### src/rtl/mux_arb_sched.sv
// Six-requester round-robin burst arbiter driving a registered 6:1 data mux.
// Ownership is held until the burst ends on 'last' or after MAX_BURST beats.
module mux_arb_sched #(
    parameter int DATA_W    = 8,
    parameter int MAX_BURST = 4
) (
    input  logic              clk,
    input  logic              rst_n,
    input  logic [5:0]        req,
    input  logic [5:0]        last,
    input  logic [DATA_W-1:0] data_0,
    input  logic [DATA_W-1:0] data_1,
    input  logic [DATA_W-1:0] data_2,
    input  logic [DATA_W-1:0] data_3,
    input  logic [DATA_W-1:0] data_4,
    input  logic [DATA_W-1:0] data_5,
    output logic [5:0]        gnt,
    output logic [2:0]        ctrl,
    output logic              out_valid,
    output logic [DATA_W-1:0] out_data,
    output logic [2:0]        out_src,
    input  logic              out_ready
);

    typedef enum logic {
        IDLE,
        XFER
    } state_t;

    state_t            r_state;
    logic [2:0]        r_ctrl;
    logic [2:0]        r_ptr;
    logic [3:0]        r_cnt;
    logic              r_out_valid;
    logic [DATA_W-1:0] r_out_data;
    logic [2:0]        r_out_src;

    logic [DATA_W-1:0] w_sel_data;
    logic              w_req_own;
    logic              w_last_own;
    logic              w_found;
    logic [2:0]        w_pick;
    logic              w_accept;
    logic              w_burst_end;

    function automatic logic [2:0] f_wrap(input logic [2:0] p, input int k);
        logic [3:0] s;
        s = {1'b0, p} + 4'(k);
        return (s >= 4'd6) ? 3'(s - 4'd6) : s[2:0];
    endfunction

    // Owner-indexed view of the requester inputs
    always_comb begin
        w_sel_data = data_0;
        w_req_own  = req[0];
        w_last_own = last[0];
        case (r_ctrl)
            3'd1: begin
                w_sel_data = data_1;
                w_req_own  = req[1];
                w_last_own = last[1];
            end
            3'd2: begin
                w_sel_data = data_2;
                w_req_own  = req[2];
                w_last_own = last[2];
            end
            3'd3: begin
                w_sel_data = data_3;
                w_req_own  = req[3];
                w_last_own = last[3];
            end
            3'd4: begin
                w_sel_data = data_4;
                w_req_own  = req[4];
                w_last_own = last[4];
            end
            3'd5: begin
                w_sel_data = data_5;
                w_req_own  = req[5];
                w_last_own = last[5];
            end
            default: begin
                w_sel_data = data_0;
                w_req_own  = req[0];
                w_last_own = last[0];
            end
        endcase
    end

    // Scan upward from the slot after the last burst owner
    always_comb begin
        w_found = 1'b0;
        w_pick  = 3'd0;
        for (int k = 1; k <= 6; k++) begin
            if (!w_found && req[f_wrap(r_ptr, k)]) begin
                w_found = 1'b1;
                w_pick  = f_wrap(r_ptr, k);
            end
        end
    end

    assign w_accept = (r_state == XFER) && w_req_own &&
                      (!r_out_valid || out_ready);

    assign w_burst_end = w_accept &&
                         (w_last_own || (r_cnt + 4'd1 == 4'(MAX_BURST)));

    assign gnt = w_accept ? (6'b000001 << r_ctrl) : 6'b000000;

    always_ff @(posedge clk or negedge rst_n) begin
        if (!rst_n) begin
            r_state     <= IDLE;
            r_ctrl      <= 3'd0;
            r_ptr       <= 3'd5;
            r_cnt       <= 4'd0;
            r_out_valid <= 1'b0;
            r_out_data  <= '0;
            r_out_src   <= 3'd0;
        end else begin
            case (r_state)
                IDLE: begin
                    if (w_found) begin
                        r_ctrl  <= w_pick;
                        r_cnt   <= 4'd0;
                        r_state <= XFER;
                    end
                end
                XFER: begin
                    if (w_accept) begin
                        r_cnt <= r_cnt + 4'd1;
                    end
                    if (w_burst_end) begin
                        r_ptr   <= r_ctrl;
                        r_state <= IDLE;
                    end
                end
                default: r_state <= IDLE;
            endcase
            if (w_accept) begin
                r_out_valid <= 1'b1;
                r_out_data  <= w_sel_data;
                r_out_src   <= r_ctrl;
            end else if (out_ready) begin
                r_out_valid <= 1'b0;
            end
        end
    end

    assign ctrl      = r_ctrl;
    assign out_valid = r_out_valid;
    assign out_data  = r_out_data;
    assign out_src   = r_out_src;

endmodule

### config.mk
export PLATFORM = ihp-sg13g2
export DESIGN_NAME = mux_arb_sched
export DESIGN_NICKNAME = d
export VERILOG_FILES = /design/src/rtl/mux_arb_sched.sv
export SDC_FILE = /design/constraint.sdc
export NUM_CORES = 1
export LEC_CHECK = 0
export BUFFER_PORTS_ARGS = -buffer_cell sg13g2_buf_2
export CAP_MARGIN = 20
export CORE_ASPECT_RATIO = 1.75
export CORE_MARGIN = 25
export CORE_UTILIZATION = 37
export DETAILED_ROUTE_END_ITERATION = 10
export GPL_TIMING_DRIVEN = 0
export PLACE_DENSITY = 0.71
export REMOVE_ABC_BUFFERS = 1
export SLEW_MARGIN = 5
export SYNTH_ARGS = -nofsm -noshare
export SYNTH_HDL_FRONTEND = slang
export SYNTH_SLANG_ARGS = --single-unit
export TNS_END_PERCENT = 10
### constraint.sdc
create_clock -name clk -period 4.1 [get_ports clk]
set_input_delay 0.615 -clock clk [delete_from_list [all_inputs] [get_ports clk]]
set_output_delay 0.615 -clock clk [all_outputs]
set_load 0.005 [all_outputs]
==> results.yml <==
synthesis:
  syn_area_per_cell_sq_um: 14.0
  ys_ff_latch: 23
  seq_area_frac_synth_pct: 27.2
  synth_compound_area_share_pct: 24.1
  synth_mux_area_share_pct: 16.9
  synth_comb_area_leader: "compound AO/OA/AOI/OAI gates"
  syn_area_sq_um: 4140
  synthCells: 296
  synth.top_cell.area_share_pct: 27.2
  synth.area.top_cells: "dfrbpq_1 27%, mux2_1 13%, o21ai_1 6.8%"
  ys_types: 34
  yosysWarnings: 1
  yosys.area_share.xor_xnor_pct: 0.702
  synth_area_leader_cell: "dfrbpq_1"
  synth_simple_gate_area_share_pct: 22.7
route:
  dr.pass1.iters: 4
  via_count: 2661
  wl_mm: 12.1
  via_per_inst: 6.67
  final_antenna_net_count: 0
  drt-initial-drc-count: 290
  route.detailed.drc: 0
  wire_per_inst_um: 30.3
global_routing:
  overflow: 0
  grt_pass1_vias: 2492
  grt_max_degree: 9
  grt_first_pass_wirelength_mm: 18.2
  antenna_found_initial: 0
  grtUsageTotal_pct: 6.62
final_layout:
  n_antenna_cell: 0
  mostFrequentLayoutCells: "83 x buf_2, 39 x buf_1, 31 x o21ai_1"
  nNetsFinal: 463
  layout_commonest_cell: "buf_2"
  drive_above_1_share_pct: 24.6
  fin_area_sq_um: 4970
  final_cells: 399
  syn_to_final_growth_pct: 20.2
hold_path:
  min_from: "out_data[6]"
  hp-class: "flop to flop"
  whs_path_depth: 2
  whs_endpoint: "out_data[6]"
clock_network:
  cts_buffer_depth: 2
  worstSkewPairLatency_ps: 190
  cts_hold_buffers: 0
  cts_tree: "done"
  numClockSinks: 23
  cts_resized: 0
  clockRootBuffer: "buf_4"
  htreeDepth: 2
  clkTransAtPathRegs_ps: 40
  numCtsBuffers: 5
  cts_setup_buffers: 0
pwr:
  power_density_nw_per_um2: 323
  power_frac_seq_pct: 30.6
  leakage_nw: 386
  p_clk_share_pct: 5.9
  p_sw_mw: 0.663
  p_sw_share_pct: 41.3
  vdd_drop_max_mv: 2.56
  combPwrFrac_pct: 63.6
  power_mw: 1.61
  internal_power_mw: 0.943
setup_path:
  crit_arrival_ps: 2170
  reg2reg_setup_slack_ps: 2000
  crit_chain: "buf_1 > buf_1 > nor2_1 > a221oi_1 > o21ai_1 > nand3b_1 > buf_1 > buf_1 > inv_4 > nand2_1 > nor2_1 > buf_2"
  reg2reg_depth: 11
  critPathBufInv: 6
  cp_common_cell: "buf_1"
  worstPathMaxFanout: 8
  rr_startpoint: "ctrl[2]"
  startpoint_type: "flop"
  r2r_end: "r_ptr[0]"
  crit_required_ps: 3480
  crit_type: "flop to output pin"
  crit_family: "buffers and inverters"
  cpPeakStageDelay_ps: 220
  cp-end-kind: "output pin"
  cp_slowest_cell: "nor2_1"
placement:
  gp_congestion: 0.542
  post_dp_cell_area_sq_um: 4890
  hpwl_mm: 10.2
  buffer_ports.inserted: 83
  place_inst: 393
timing:
  worst_pin_slew_ps: 295
  slew_viol_final: 0
  grt_setup_unrepaired: "no"
  period_minus_slack_ps: 2790
  drv_fanout: 0
  setup_tns_ps: 0
  fin_crit_sh_pct: 68.0
  hold_viol: 0
  fmax_ghz: 0.359
  relSlewSlack_pct: 88.2
  final-setup-viol-count: 0
  finalClockSkew_ps: 2.83
outcome:
  status: "finished clean"
floorplanning:
  dieArea_sq_um: 24700
  die_h_um: 190
  io_pins: 84
  die_w_um: 130
  fp-row-count: 36
  n_tap_cell: 0
  core_sq_um: 10800
  start_util_pct: 38.4
job:
  cap_violations: 0
[worst min-delay path, stage by stage, from the launching register on]
cell,delay (ps)
dfrbpq_1,180
nand2_1,30
o21ai_1,40
[sequential cells by signal (all words and copies together), names as in the netlist]
register / flops
r_state: 1
ctrl: 3
r_cnt: 4
out_data: 8
r_ptr: 3
out_valid: 1
out_src: 3
[power by group through the flow]
| stage | Sequential (mW) | Combinational (mW) | Clock [mW] |
|---|---|---|---|
| floorplan | 0.566 | 0.605 | 0 |
| detailed placement | 0.495 | 1.02 | 0 |
| finish | 0.491 | 1.02 | 0.0942 |
| global placement | 0.608 | 0.818 | 0 |
| CTS | 0.492 | 1.02 | 0.0955 |
| global route | 0.500 | 1.13 | 0.105 |
[worst max path at each step]
stage / start / to / cells past startpoint
global route: ctrl[1] / gnt[5] / 12
CTS: ctrl[1] / gnt[5] / 12
global placement: ctrl[1] / gnt[5] / 8
floorplan: ctrl[1] / gnt[3] / 7
detailed placement: req[2] / gnt[5] / 12
finish: ctrl[0] / gnt[5] / 12
[through the flow]
step                      hold WS, ps  setup slack [ps]  util (%)
final                             283              1310      46.1
after global routing              304              1070      46.1
after CTS                         288              1270      46.1
after detailed placement          276              1320      45.4
after global placement            271               777      42.8
after floorplan                   270              1610         -
[metal layers]
layer	routed length, um	track usage (%)
Metal4	967	0.0739
Metal5	0	0
Metal3	4530	8.02
Metal2	6580	19.9
[cells in the mapped netlist]
master,count
and2_1,9
or3_1,1
buf_8,2
a21oi_2,3
a21oi_1,24
dfrbpq_1,23
and3_1,1
nand3_1,5
nor4_1,3
mux2_1,29
mux4_1,3
a22oi_1,15
nor3_1,9
nand2_1,24
nor2_2,1
a221oi_1,14
mux2_2,3
o21ai_1,31
buf_4,2
a21o_1,7
nor2_1,25
nor2b_1,9
inv_1,10
buf_16,1
buf_2,7
buf_1,13
nor3_2,2
or2_1,4
inv_4,1
nand3b_1,5
or4_1,3
nand4_1,1
nand2b_1,4
xor2_1,2
[cells by family after synthesis]
logic type,after synthesis
simple gates,106
flops,23
compound gates,94
buf+inv,36
xor+xnor,2
mux,35
[area by class of cell]
| type | instances | area (sq um) |
|---|---|---|
| Sequential cell | 23 | 1130 |
| Timing Repair Buffer | 122 | 1040 |
| Clock buffer | 5 | 72.6 |
| Clock inverter | 1 | 5.44 |
| Inverter | 11 | 65.3 |
| Multi-Input combinational cell | 237 | 2670 |
| Fill cell | 679 | 5810 |
(Power assumes the default switching activity.)
